### config.mk
export PLATFORM = ihp-sg13g2
export DESIGN_NAME = ifetch_ctrl_flat
export DESIGN_NICKNAME = d
export VERILOG_FILES = /design/src/rtl/ifetch_ctrl_if.sv /design/src/rtl/ifetch_ctrl.sv /design/src/flat_wrapper.sv
export SDC_FILE = /design/constraint.sdc
export NUM_CORES = 1
export LEC_CHECK = 0
export BUFFER_PORTS_ARGS = -buffer_cell sg13g2_buf_2
export CORE_MARGIN = 22
export CORE_UTILIZATION = 55
export CTS_CLUSTER_SIZE = 5
export DETAILED_ROUTE_END_ITERATION = 6
export PLACE_DENSITY = 0.85
export RECOVER_POWER = 100
export SETUP_SLACK_MARGIN = 0.3
export SYNTH_ARGS = -nofsm -noshare
export SYNTH_HDL_FRONTEND = slang
export SYNTH_SLANG_ARGS = --single-unit
export TNS_END_PERCENT = 30
### constraint.sdc
create_clock -name clk -period 4.2 [get_ports clk]
set_clock_uncertainty 0.15 [all_clocks]
set_input_delay 0.63 -clock clk [delete_from_list [all_inputs] [get_ports clk]]
set_output_delay 0.63 -clock clk [all_outputs]
set_load 0.03 [all_outputs]
### src/rtl/ifetch_ctrl_if.sv
// Instruction-memory request port: controller drives req/adrx,
// memory returns a one-cycle ack with read data.
interface ifetch_ctrl_if #(
   parameter int ADDR_W  = 9,
   parameter int INSTR_W = 32
);
   logic               imem_req;
   logic [ADDR_W-1:0]  imem_adrx;
   logic               imem_ack;
   logic [INSTR_W-1:0] imem_rdata;

   modport master (
      output imem_req, imem_adrx,
      input  imem_ack, imem_rdata
   );

   modport slave (
      input  imem_req, imem_adrx,
      output imem_ack, imem_rdata
   );
endinterface

### src/rtl/ifetch_ctrl.sv
// Instruction-fetch sequencer: owns pc, issues imem fetches, handles redirects.
// Optional IFETCH_ALIGN_CHECK_EN turns misaligned branches into a fault halt.
module ifetch_ctrl #(
   parameter int                ADDR_W     = 9,
   parameter int                INSTR_W    = 32,
   parameter logic [ADDR_W-1:0] RESET_ADDR = '0
) (
   input  logic               clk,
   input  logic               rst,
   input  logic               run_i,
   input  logic               stall_i,
   input  logic               branch_i,
   input  logic [ADDR_W-1:0]  branch_adrx_i,
   input  logic               halt_i,
   ifetch_ctrl_if.master      imem,
   output logic [ADDR_W-1:0]  pc_o,
   output logic [INSTR_W-1:0] instr_o,
   output logic [ADDR_W-1:0]  instr_pc_o,
   output logic               instr_valid_o,
   output logic [1:0]         state_o,
   output logic               fault_o
);

   typedef enum logic [1:0] {
      IDLE   = 2'd0,
      FETCH  = 2'd1,
      HALTED = 2'd2
   } state_e;

   state_e             state_q, state_d;
   logic [ADDR_W-1:0]  pc_q, pc_d;
   logic [ADDR_W-1:0]  tgt_q, tgt_d;
   logic [ADDR_W-1:0]  ipc_q, ipc_d;
   logic [INSTR_W-1:0] instr_q, instr_d;
   logic               ivalid_q, ivalid_d;
   logic               out_q, out_d;
   logic               pend_q, pend_d;
   logic               hpend_q, hpend_d;

   logic bad_br, br, hlt;
   logic start, req, ack;

`ifdef IFETCH_ALIGN_CHECK_EN
   assign bad_br = branch_i & (branch_adrx_i[1:0] != 2'b00);
`else
   assign bad_br = 1'b0;
`endif

   assign br  = branch_i & ~bad_br;
   assign hlt = halt_i | bad_br;

   assign start = (state_q == FETCH) & run_i & ~hlt & ~branch_i
                & ~pend_q & ~hpend_q & ~out_q
                & (~ivalid_q | ~stall_i);
   assign req = (state_q == FETCH) & (out_q | start);
   assign ack = req & imem.imem_ack;

   always_comb begin
      state_d  = state_q;
      pc_d     = pc_q;
      tgt_d    = tgt_q;
      ipc_d    = ipc_q;
      instr_d  = instr_q;
      ivalid_d = ivalid_q & stall_i;
      out_d    = out_q;
      pend_d   = pend_q;
      hpend_d  = hpend_q;
      unique case (state_q)
         IDLE: begin
            if (bad_br) begin
               state_d  = HALTED;
               ivalid_d = 1'b0;
            end else begin
               if (br) begin
                  pc_d     = branch_adrx_i;
                  ivalid_d = 1'b0;
               end
               if (run_i) state_d = FETCH;
            end
         end
         FETCH: begin
            out_d = req & ~ack;
            if (~run_i & (~out_q | ack)) state_d = IDLE;
            // Halt waits out any in-flight fetch and drops its data.
            if (hlt | hpend_q) begin
               ivalid_d = 1'b0;
               pend_d   = 1'b0;
               if (out_q & ~ack) begin
                  hpend_d = 1'b1;
               end else begin
                  hpend_d = 1'b0;
                  state_d = HALTED;
               end
            end else if (ack) begin
               pend_d = 1'b0;
               if (br) begin
                  pc_d     = branch_adrx_i;
                  ivalid_d = 1'b0;
               end else if (pend_q) begin
                  pc_d = tgt_q;
               end else begin
                  instr_d  = imem.imem_rdata;
                  ipc_d    = pc_q;
                  ivalid_d = 1'b1;
                  pc_d     = pc_q + ADDR_W'(4);
               end
            end else if (br) begin
               ivalid_d = 1'b0;
               if (out_q) begin
                  pend_d = 1'b1;
                  tgt_d  = branch_adrx_i;
               end else begin
                  pc_d = branch_adrx_i;
               end
            end
         end
         HALTED: begin
            out_d = 1'b0;
         end
         default: begin
            state_d = IDLE;
         end
      endcase
   end

   always_ff @(posedge clk) begin
      if (rst) begin
         state_q  <= IDLE;
         pc_q     <= RESET_ADDR;
         tgt_q    <= '0;
         ipc_q    <= '0;
         instr_q  <= '0;
         ivalid_q <= 1'b0;
         out_q    <= 1'b0;
         pend_q   <= 1'b0;
         hpend_q  <= 1'b0;
      end else begin
         state_q  <= state_d;
         pc_q     <= pc_d;
         tgt_q    <= tgt_d;
         ipc_q    <= ipc_d;
         instr_q  <= instr_d;
         ivalid_q <= ivalid_d;
         out_q    <= out_d;
         pend_q   <= pend_d;
         hpend_q  <= hpend_d;
      end
   end

`ifdef IFETCH_ALIGN_CHECK_EN
   logic fault_q;
   always_ff @(posedge clk) begin
      if (rst) fault_q <= 1'b0;
      else if (bad_br && state_q != HALTED) fault_q <= 1'b1;
   end
   assign fault_o = fault_q;
`else
   assign fault_o = 1'b0;
`endif

   assign imem.imem_req  = req;
   assign imem.imem_adrx = pc_q;
   assign pc_o           = pc_q;
   assign instr_o        = instr_q;
   assign instr_pc_o     = ipc_q;
   assign instr_valid_o  = ivalid_q;
   assign state_o        = state_q;

endmodule

### src/flat_wrapper.sv
// flat-port wrapper written by rule: the top's interface ports become plain ports
module ifetch_ctrl_flat 
#(
   parameter int                ADDR_W     = 9,
   parameter int                INSTR_W    = 32,
   parameter logic [ADDR_W-1:0] RESET_ADDR = '0
)
  (clk, rst, run_i, stall_i, branch_i, branch_adrx_i, halt_i, pc_o, instr_o, instr_pc_o, instr_valid_o, state_o, fault_o, imem_imem_req, imem_imem_adrx, imem_imem_ack, imem_imem_rdata);
  ifetch_ctrl_if #(.ADDR_W(ADDR_W), .INSTR_W(INSTR_W)) imem_i ();
  input  logic clk;
  input  logic rst;
  input  logic run_i;
  input  logic stall_i;
  input  logic branch_i;
  input  logic [ADDR_W-1:0] branch_adrx_i;
  input  logic halt_i;
  output logic [ADDR_W-1:0] pc_o;
  output logic [INSTR_W-1:0] instr_o;
  output logic [ADDR_W-1:0] instr_pc_o;
  output logic instr_valid_o;
  output logic [1:0] state_o;
  output logic fault_o;
  output wire logic [$bits(imem_i.imem_req)-1:0] imem_imem_req;
  output wire logic [$bits(imem_i.imem_adrx)-1:0] imem_imem_adrx;
  input wire logic [$bits(imem_i.imem_ack)-1:0] imem_imem_ack;
  input wire logic [$bits(imem_i.imem_rdata)-1:0] imem_imem_rdata;
  assign imem_imem_req = imem_i.imem_req;
  assign imem_imem_adrx = imem_i.imem_adrx;
  assign imem_i.imem_ack = imem_imem_ack;
  assign imem_i.imem_rdata = imem_imem_rdata;
  ifetch_ctrl #(.ADDR_W(ADDR_W), .INSTR_W(INSTR_W), .RESET_ADDR(RESET_ADDR)) u_core (.clk(clk), .rst(rst), .run_i(run_i), .stall_i(stall_i), .branch_i(branch_i), .branch_adrx_i(branch_adrx_i), .halt_i(halt_i), .imem(imem_i), .pc_o(pc_o), .instr_o(instr_o), .instr_pc_o(instr_pc_o), .instr_valid_o(instr_valid_o), .state_o(state_o), .fault_o(fault_o));
endmodule
# Yosys cells after proc, flatten, opt, wreduce, memory -nomap -nowiden

Cells that the tools add are included.

Reductions and logical operators: 11
Equal/unequal tests: 7
Bitwise operators: 28
Multiplexer cells: 25
Add/subtract/negate cells: 1

Operators with widths:

| kind                                                   | number |
|---|---|
| 2-to-1 mux 9 bit                                       | 7 |
| one-hot mux 9 bit (2 select lines)                     | 1 |
| AND reduction 5 bit                                    | 3 |
| bitwise AND 1 bit                                      | 13 |
| inverter 1 bit                                         | 11 |
| 2-to-1 mux 1 bit                                       | 10 |
| adder 9 x 3 -> 9 bit (second input constant)           | 1 |
| 2-to-1 mux 2 bit                                       | 4 |
| inequality test 2 bit (second input constant)          | 3 |
| one-hot mux 2 bit (3 select lines)                     | 1 |
| nonzero test 3 bit                                     | 2 |
| bitwise OR 1 bit                                       | 4 |
| one-hot mux 1 bit (2 select lines)                     | 2 |
| AND reduction 2 bit                                    | 2 |
| nonzero test 2 bit                                     | 2 |
| inequality test 3 x 2 -> 1 bit (second input constant) | 1 |
| inequality test 3 bit (second input constant)          | 1 |
| AND reduction 3 bit                                    | 1 |
| == test 2 x 1 -> 1 bit (second input constant)         | 1 |
| == test 2 bit (second input constant)                  | 1 |
| logical NOT 2 bit                                      | 1 |

Bits of input ports: 48
Output and inout port bits: 64
Register bits after elaboration: 65

# Depth between registers and ports, before layout

Gate-level depths: netlist (run 1).

Depth in word-level cells: 17
Depth in mapped cells: 8
Depth with buffers taken out: 5

# Least setup slack after synthesis (run 1)

No wires, ideal clock.

Path kind: input port to output port
Start: in branch_i
End: out imem_imem_req
Setup slack: 2.212 ns
Required time: 3.420 ns
Path buffers: 1
Cell stages on the path: 4
Arrival time: 1.208 ns
Path through: nor4_1 -> nand3_1 -> buf_2 -> a21oi_1

Word-level cells in the longest chain between the ends: 8

Ends and longest elaborated chain:

| element                        | RTL line           | RTL |
|---|---|---|
| start, declared                | flat_wrapper.sv:14 | `input logic branch_i;` |
| inverter 1 bit (no line)       | n/a                |  |
| bitwise AND 1 bit              | ifetch_ctrl.sv:52  | `assign start = (state_q == FETCH) & run_i & ~hlt & ~branch_i` |
| bitwise AND 1 bit (3 in a row) | ifetch_ctrl.sv:53  | `& ~pend_q & ~hpend_q & ~out_q` |
| bitwise AND 1 bit              | ifetch_ctrl.sv:54  | `& (~ivalid_q \| ~stall_i);` |
| bitwise OR 1 bit               | ifetch_ctrl.sv:55  | `assign req = (state_q == FETCH) & (out_q \| start);` |
| bitwise AND 1 bit              | ifetch_ctrl.sv:55  |  |
| end, declared                  | flat_wrapper.sv:23 | `output wire logic [$bits(imem_i.imem_req)-1:0] imem_imem_req;` |

No other way between the ends.

# Worst setup path after layout (run 1)

Ends and elaborated chain as after synthesis.

==> results.json, run 1 <==
{
  "cts_root_buf": "buf_4",
  "synthDistinctLibCells": 34,
  "place.port_buffers": 110,
  "wl_per_cell_um": 23.47,
  "syn_avg_cell_area_um2": 17.11,
  "post-dp-hpwl_um": 10750,
  "synth_ff_type": "dfrbpq_1",
  "worstPathArrival_ns": 1.58,
  "holdBufCountCts": 0,
  "ys_seq_area_share_pct": 50.16,
  "nets": 605,
  "internal_power_uw": 1186,
  "endpoint": "imem_imem_req",
  "clock_latency_ns": 0.33,
  "cts_buffer_depth": 2,
  "fill_cells": 604,
  "finalSetupTns_ns": 0,
  "relSlewSlack_pct": 78.96,
  "dpl-instance-area_um2": 7675,
  "crit_type": "primary input to output port",
  "grt_first_pass_wirelength_um": 21070,
  "synth.cell_area_um2": 6349,
  "cts_resized": 0,
  "start_kind": "primary input",
  "rows": 28,
  "synth_most_common_cell": "dfrbpq_1",
  "htree_levels": 4,
  "p_seq_share_pct": 59.6,
  "p_clk_share_pct": 33.2,
  "grt_overflow_total": 0,
  "core_region_area_um2": 11330,
  "ir_worst_vdd_uv": 2462,
  "drt_iter0_drc": 160,
  "cts_tree": "built",
  "fp.dieArea_um2": 22930,
  "n_antenna_cell": 0,
  "die_h_um": 151.4,
  "power.leakage_uw": 0.2457,
  "drive_above_1_share_pct": 18.60,
  "finalHoldViolCount": 0,
  "violations": "fanout limit",
  "tightest_slew_ns": 0.5276,
  "synthToLayoutAreaGrowth_pct": 24.09,
  "place_ws_ns": 1.862,
  "design_area_um2": 7878,
  "drt-pass1-iter-count": 4,
  "combPwrFrac_pct": 7.2,
  "cts_buffers": 17,
  "worstRegToRegCells": 7,
  "fin_crit_sh_pct": 56.18,
  "drc": 0,
  "drv_fanout": 1,
  "swShare_pct": 18.28,
  "postCtsSetupBuffers": 0,
  "status": "complete, but fails checks",
  "finalNonFillerCells": 570,
  "tapCellCount": 0,
  "synth_commonest_cells": "dfrbpq_1, nand2_1, nand2_2",
  "synth_top_area_cell": "dfrbpq_1",
  "hold_depth": 2,
  "clock.fmax_ghz": 0.4238,
  "end_kind": "output port",
  "cts.clk_slew.worst_paths_ns": 0.03,
  "r2r_start": "u_core.state_o[1]",
  "r2r_slack_ns": 2.23,
  "cap_violations": 0,
  "start_util_pct": 56.04,
  "dieWidth_um": 151.4,
  "crit_start": "branch_i",
  "track_usage_pct": 8.136,
  "rsz0062_at_grt": "false",
  "grt_max_degree": 17,
  "setup_slack_ns": 1.840,
  "synth_warnings": 1,
  "ios": 112,
  "powerDensity_nw_per_um2": 184.2,
  "clock_sinks": 65,
  "ant_nets": 0,
  "r2r-end": "u_core.instr_pc_o[3]",
  "maxSlewViolCount": 0,
  "num_vias": 3021,
  "synth.area.top_cells": "dfrbpq_1, a21oi_2, nand2_2, nand2_1, mux2_1",
  "syn_inst": 371,
  "crit_fanout": 8,
  "antenna_found_initial": 0,
  "grt_pass1_vias": 3073,
  "wl_um": 13380,
  "dpl.cell_count": 538,
  "synth_top_area_share_pct": 50.16,
  "setup-violations-final": 0,
  "hp-class": "flip-flop to flip-flop",
  "required_ns": 3.42,
  "post-route-min-period_ns": 2.360,
  "gp_congestion": 0.5628,
  "via_per_inst": 5.300,
  "synth-seq-cells": 65,
  "p_switching_uw": 265.3
}
## layout by cell type, fill, tap and decap left out, types with 2 or more instances in the layout
| cell | instances |
|---|---|
| buf_8 | 16 |
| nand2_1 | 91 |
| nand3_1 | 9 |
| xnor2_1 | 3 |
| or2_1 | 6 |
| a21oi_2 | 40 |
| buf_2 | 43 |
| tiehi | 65 |
| dfrbpq_1 | 65 |
| nor2_1 | 8 |
| a21oi_1 | 20 |
| inv_1 | 26 |
| nand2b_1 | 6 |
| mux2_1 | 12 |
| nor4_1 | 2 |
| a21o_1 | 2 |
| and3_1 | 2 |
| a221oi_1 | 6 |
| a22oi_1 | 4 |
| nor3_1 | 11 |
| nand2_2 | 3 |
| nor2b_1 | 3 |
| o21ai_1 | 15 |
| and2_1 | 7 |
| buf_1 | 96 |
## worst max-delay path, cell delays in order
cell and delay [ns]:
buf_1 0.10, nor4_1 0.17, nand3_1 0.31, a21oi_1 0.18, buf_1 0.18
## power groups by stage
stage,clock [uW],combinational (uW),sequential (uW)
floorplan,0,59.2,882
global placement,0,107,875
detailed placement,0,110,875
CTS,490,111,866
global route,524,114,866
finish,482,104,865
## kinds of logic after synthesis
kind of cell	after synthesis	synth area share, %
simple gates	153	22.15
flops	65	50.16
buf+inv	48	6.516
other cells	2	0.2286
mux	12	3.430
compound gates	87	16.60
xor+xnor	4	0.9146
## worst min path at each step
stage                  startpoint  slack [ns]                 end
3_3_place_gp   u_core.instr_o[31]        0.14  u_core.instr_o[31]
5_1_grt           u_core.tgt_q[3]        0.17     u_core.tgt_q[3]
2_1_floorplan      u_core.hpend_q        0.12      u_core.hpend_q
4_1_cts            u_core.hpend_q        0.15      u_core.hpend_q
3_5_place_dp       u_core.hpend_q        0.14      u_core.hpend_q
6_report           u_core.hpend_q        0.15      u_core.hpend_q
## sequential cells by signal (all words and copies together), names as in the netlist
signal / flops
u_core.state_o: 2
u_core.tgt_q: 9
u_core.pend_q: 1
u_core.instr_o: 32
u_core.out_q: 1
u_core.instr_valid_o: 1
u_core.instr_pc_o: 9
u_core.hpend_q: 1
u_core.imem.imem_adrx: 9
## stage by stage
stage	total power [uW]	utilization (%)	hold slack [ns]
after floorplan	941.4	-	0.1211
after global placement	982.0	67.75	0.1351
after detailed placement	984.3	67.75	0.1413
after CTS	1467	71.93	0.1503
after global routing	1504	69.54	0.1675
final	1451	69.54	0.1489
## per-layer routing
metal / wire [um] / global-route usage (%) / vias up
Metal3: 5143 / 11.16 / 58
Metal1: - / - / 1608
Metal5: 0 / 0 / -
Metal4: 405 / 0 / 0
Metal2: 7827 / 22.87 / 1355
## layout make-up
class,instances,area [um^2],share of cell area (%)
tie cells,66,479.0,6.080
clock inverters,15,81.65,1.036
repair buffers,139,1087,13.80
flip-flops and latches,65,3184,40.42
multi-input cells,256,2587,32.84
inverters,12,67.13,0.8521
clock buffers,17,391.9,4.975
Power figures use the tool's default switching activity.
==> inputs of run 2 (changes only) <==
Settings changed: CORE_UTILIZATION 55 to 53, PLACE_DENSITY 0.85 to 0.82.
Clock period 4.2 ns to 2.3 ns, I/O delays scaled along.
==> run 2 against run 1 <==
Final cell count rose by 1.1%. Clock-buffer cell count did not move. Largest cell class unchanged. The flow still finishes with violations (fanout limit). Flip-flop and latch count did not move. Register-to-register slack got worse by 1.8 ns. Global-route usage fell by 0.055 points. Sequential share of layout area fell by 0.38 points. Critical path type is now flip-flop to flip-flop. Design area rose by 0.94%. Total power rose by 83%. Critical path depth rose by 1. Wire length rose by 2.4%. Combinational power rose by 88%. Worst setup slack got worse by 1.4 ns.
==> results.json, run 2 (synthesis gave the netlist of run 1 again) <==
{
  "post-dp-hpwl_um": 11100,
  "drt_iter0_drc": 150,
  "grt_pass1_vias": 3222,
  "mostFrequentLayoutCell": "buf_1",
  "powerDensity_nw_per_um2": 333.3,
  "n_antenna_cell": 0,
  "drt-pass1-iter-count": 4,
  "die_h_um": 153.4,
  "clock_sinks": 65,
  "wl_per_cell_um": 23.77,
  "cts_buffers": 17,
  "grt_max_degree": 17,
  "rsz0062_at_grt": "false",
  "crit_type": "flip-flop to flip-flop",
  "cts_tree": "built",
  "status": "complete, but fails checks",
  "end_kind": "flip-flop",
  "setup-violations-final": 0,
  "relSlewSlack_pct": 78.43,
  "core_region_area_um2": 11530,
  "cts.clk_slew.worst_paths_ns": 0.03,
  "power.leakage_uw": 0.2563,
  "finalSetupTns_ns": 0,
  "crit_fanout": 7,
  "drive_above_1_share_pct": 19.62,
  "cts_resized": 0,
  "synthToLayoutAreaGrowth_pct": 25.26,
  "start_kind": "flip-flop",
  "final_cell_mix": "buf_1, nand2_1, dfrbpq_1, tiehi, buf_2",
  "place.port_buffers": 110,
  "drc": 0,
  "finalHoldViolCount": 0,
  "wl_um": 13690,
  "violations": "fanout limit",
  "track_usage_pct": 8.081,
  "post-route-min-period_ns": 1.858,
  "gp_congestion": 0.5614,
  "ios": 112,
  "cts_buffer_depth": 2,
  "largest_register_ffs": 32,
  "place_ws_ns": 0.4232,
  "clock.fmax_ghz": 0.5382,
  "cap_violations": 0,
  "start_util_pct": 55.05,
  "num_vias": 3043,
  "antenna_found_initial": 0,
  "cts_root_buf": "buf_4",
  "dieWidth_um": 153.4,
  "fin_crit_sh_pct": 80.79,
  "clock_latency_ns": 0.33,
  "via_per_inst": 5.283,
  "nets": 611,
  "maxSlewViolCount": 0,
  "rows": 28,
  "ir_worst_vdd_uv": 3998,
  "ant_nets": 0,
  "hp-class": "primary input to flip-flop",
  "worstPathArrival_ns": 1.92,
  "tightest_slew_ns": 0.5409,
  "fp.dieArea_um2": 23550,
  "setup_slack_ns": 0.4418,
  "required_ns": 2.36,
  "htree_levels": 4,
  "fill_cells": 611,
  "grt_first_pass_wirelength_um": 21460,
  "grt_overflow_total": 0,
  "drv_fanout": 1,
  "tapCellCount": 0
}
## run 2: cell types whose count changed in the layout (fill, tap and decap cells not counted)
cell	before	now
nand2b_2	1	0
a21oi_2	40	38
nand2_1	91	85
a21oi_1	20	22
nand2b_1	6	7
dlygate4sd3_1	0	2
nand2_2	3	9
buf_2	43	47
## run 2: where the power goes
part	internal, uW	switching, uW
clock network	543	332
logic	67.5	129
registers	1560	20.4
total	2170	482
## run 2: layout make-up
cell class | count | area [um^2] | area share (%)
Clock buffer | 17 | 391.9 | 4.928
Clock inverter | 15 | 81.65 | 1.027
Inverter | 12 | 67.13 | 0.8442
Multi-Input combinational cell | 256 | 2593 | 32.60
Sequential cell | 65 | 3184 | 40.04
Tie cell | 66 | 479.0 | 6.023
Timing Repair Buffer | 145 | 1156 | 14.53
## run 2: critical path: stages, from the launching register on
cell      delay, ns
dfrbpq_1       0.25
inv_1          0.13
nor4_1         0.47
nand2_1        0.30
buf_1          0.19
mux2_1         0.16
and2_1         0.08
## run 2: final timing paths
path                  startpoint                  to  slack (ns)  cells past startpoint
max reg2reg    u_core.state_o[0]     u_core.tgt_q[7]        0.44                      6
max            u_core.state_o[0]     u_core.tgt_q[7]        0.44                      6
min reg2reg      u_core.tgt_q[4]     u_core.tgt_q[4]        0.15                      2
min          imem_imem_rdata[22]  u_core.instr_o[22]        0.03                      3
## run 2: metrics by stage
stage / instances / total power, uW / util (%) / hold WS, ns / area [um^2]
detailed placement: 542 / 1800 / 67.21 / 0.1448 / 7751
global placement: 542 / 1795 / 67.21 / 0.1356 / 7751
global route: 576 / 2732 / 68.96 / 0.002711 / 7953
floorplan: 435 / 1719 / - / 0.1211 / 6813
CTS: 574 / 2678 / 71.32 / 0.01726 / 8225
finish: 576 / 2651 / 68.96 / 0.02851 / 7953
## run 2: repair_timing
| item | CTS | global route |
|---|---|---|
| endpoints found under the hold margin | 0 | 2 |
| setup buffers | 0 | 0 |
| hold buffers | 0 | 2 |
## run 2: metal layers
| layer | global-route usage (%) | wire [um] | vias to the layer above |
|---|---|---|---|
| Metal5 | 0 | 0 | - |
| Metal3 | 11.72 | 5560 | 43 |
| Metal4 | 0 | 215 | 0 |
| Metal1 | - | - | 1620 |
| Metal2 | 21.85 | 7919 | 1380 |
==> inputs of run 3 (changes only) <==
Settings changed: CORE_UTILIZATION 53 to 48, PLACE_DENSITY 0.82 to 0.78.
Clock period 2.3 ns to 1.55 ns, I/O delays scaled along.
==> run 3 against run 2 <==
The flow still finishes with violations (fanout limit). First-iteration DRC count increased by 41%. Combinational power is 100% higher. Worst setup slack lost 0.40 ns. Core utilization up 2.8 points. Critical path type is now flip-flop to output port. Largest cell class unchanged.
==> results.json, run 3 (synthesis gave the netlist of run 1 again) <==
{
  "status": "complete, but fails checks",
  "violations": "fanout limit",
  "fin_crit_sh_pct": 97.53,
  "dr_wl_metal3_um": 6004,
  "required_ns": 1.17,
  "wl_metal2_um": 8767,
  "ant_nets": 0,
  "setup_slack_ns": 0.03827,
  "crit_fanout": 2,
  "metal4_length_um": 674,
  "track_usage_pct": 8.038,
  "final_cell_mix": "buf_1, tiehi, dfrbpq_1",
  "maxSlewViolCount": 0,
  "tapCellCount": 0,
  "crit_type": "flip-flop to output port",
  "multiInputGateArea_um2": 2787,
  "core_region_area_um2": 13010,
  "drv_fanout": 1,
  "cts_buffer_depth": 2,
  "num_vias": 3418,
  "drive_above_1_share_pct": 28.71,
  "clock_sinks": 65,
  "nets": 676,
  "grt_overflow_total": 0,
  "drt_iter0_drc": 212,
  "setup-violations-final": 0,
  "cts_buffers": 17,
  "antenna_found_initial": 0,
  "post-dp-hpwl_um": 10740,
  "cts_root_buf": "buf_4",
  "post-route-min-period_ns": 1.512,
  "rsz0062_at_grt": "true",
  "htree_levels": 4,
  "mostFrequentLayoutCell": "buf_1",
  "synthToLayoutAreaGrowth_pct": 46.96,
  "drt-pass1-iter-count": 4,
  "finalHoldViolCount": 0,
  "largest_register_ffs": 32,
  "place_ws_ns": -0.01958,
  "n_antenna_cell": 0,
  "via_per_inst": 5.332,
  "cts_tree": "built",
  "cap_violations": 0,
  "cts.clk_slew.worst_paths_ns": 0.03,
  "fp.dieArea_um2": 25280,
  "rows": 30,
  "grt_max_degree": 17,
  "fill_cells": 632,
  "finalPower_uw": 4060,
  "wl_um": 15450,
  "start_util_pct": 48.80,
  "clock.fmax_ghz": 0.6615,
  "ios": 112,
  "tightest_slew_ns": 0.2424,
  "wl_per_cell_um": 24.10,
  "grt_pass1_vias": 3395,
  "grt_first_pass_wirelength_um": 22900,
  "power.leakage_uw": 0.2941,
  "end_kind": "output port",
  "dieWidth_um": 159.0,
  "drc": 0,
  "hp-class": "primary input to flip-flop",
  "place.port_buffers": 110,
  "worstPathArrival_ns": 1.13,
  "gp_congestion": 0.5627,
  "regArea_um2": 3193,
  "powerDensity_nw_per_um2": 435.1,
  "relSlewSlack_pct": 90.33,
  "die_h_um": 159.0,
  "start_kind": "flip-flop",
  "ir_worst_vdd_uv": 9050,
  "clock_latency_ns": 0.34
}
## run 3: worst paths after layout
| kind | from | end | slack (ns) | cells past startpoint |
|---|---|---|---|---|
| worst min register to register | u_core.instr_pc_o[1] | u_core.instr_pc_o[1] | 0.15 | 2 |
| worst min-delay path | branch_adrx_i[2] | u_core.tgt_q[2] | 0.03 | 3 |
| worst max register to register | u_core.state_o[1] | u_core.instr_o[18] | 0.05 | 8 |
| worst max-delay path | u_core.hpend_q | imem_imem_req | 0.04 | 5 |
## run 3: critical path: stages, from the launching register on
cell      delay, ns
dfrbpq_2       0.19
nor4_2         0.14
nand3_1        0.15
buf_2          0.12
a21oi_2        0.09
buf_8          0.10
## run 3: what timing repair did
action	4_1_cts	5_1_grt
hold buffers	41	1
setup buffers	10	7
setup endpoints to repair	65	68
resized for setup	41	61
endpoints found under the hold margin	42	1
pin swaps	17	62
## run 3: report_power, final
part / internal, uW / switching, uW
clock network: 807 / 508
registers: 2310 / 30.9
logic: 179 / 220
## run 3: metal layers
metal	track usage [%]	part of all wire, %	up-vias
Metal1	-	-	1753
Metal2	22.02	57	1559
Metal3	11.09	39	106
Metal4	0.4462	4.4	0
Metal5	0	0	-
## run 3: layout make-up
cell class / instances / area share (%)
Sequential cell: 65 / 34.23
Multi-Input combinational cell: 256 / 29.87
Timing Repair Buffer: 210 / 24.93
Tie cell: 66 / 5.134
Clock buffer: 17 / 4.201
Clock inverter: 15 / 0.8751
Inverter: 12 / 0.7585
## run 3: stage by stage
step | utilization (%) | std cells | setup TNS [ns] | instance area [um^2] | hold WS, ns
2_1_floorplan | - | 435 | 0 | 6817 | 0.1211
3_3_place_gp | 60.04 | 550 | 0 | 7811 | 0.1355
3_5_place_dp | 60.04 | 550 | -0.02520 | 7811 | 0.1419
4_1_cts | 71.31 | 633 | 0 | 9277 | 0.001785
5_1_grt | 71.72 | 641 | -0.1130 | 9330 | 0.02178
6_report | 71.72 | 641 | 0 | 9330 | 0.03218
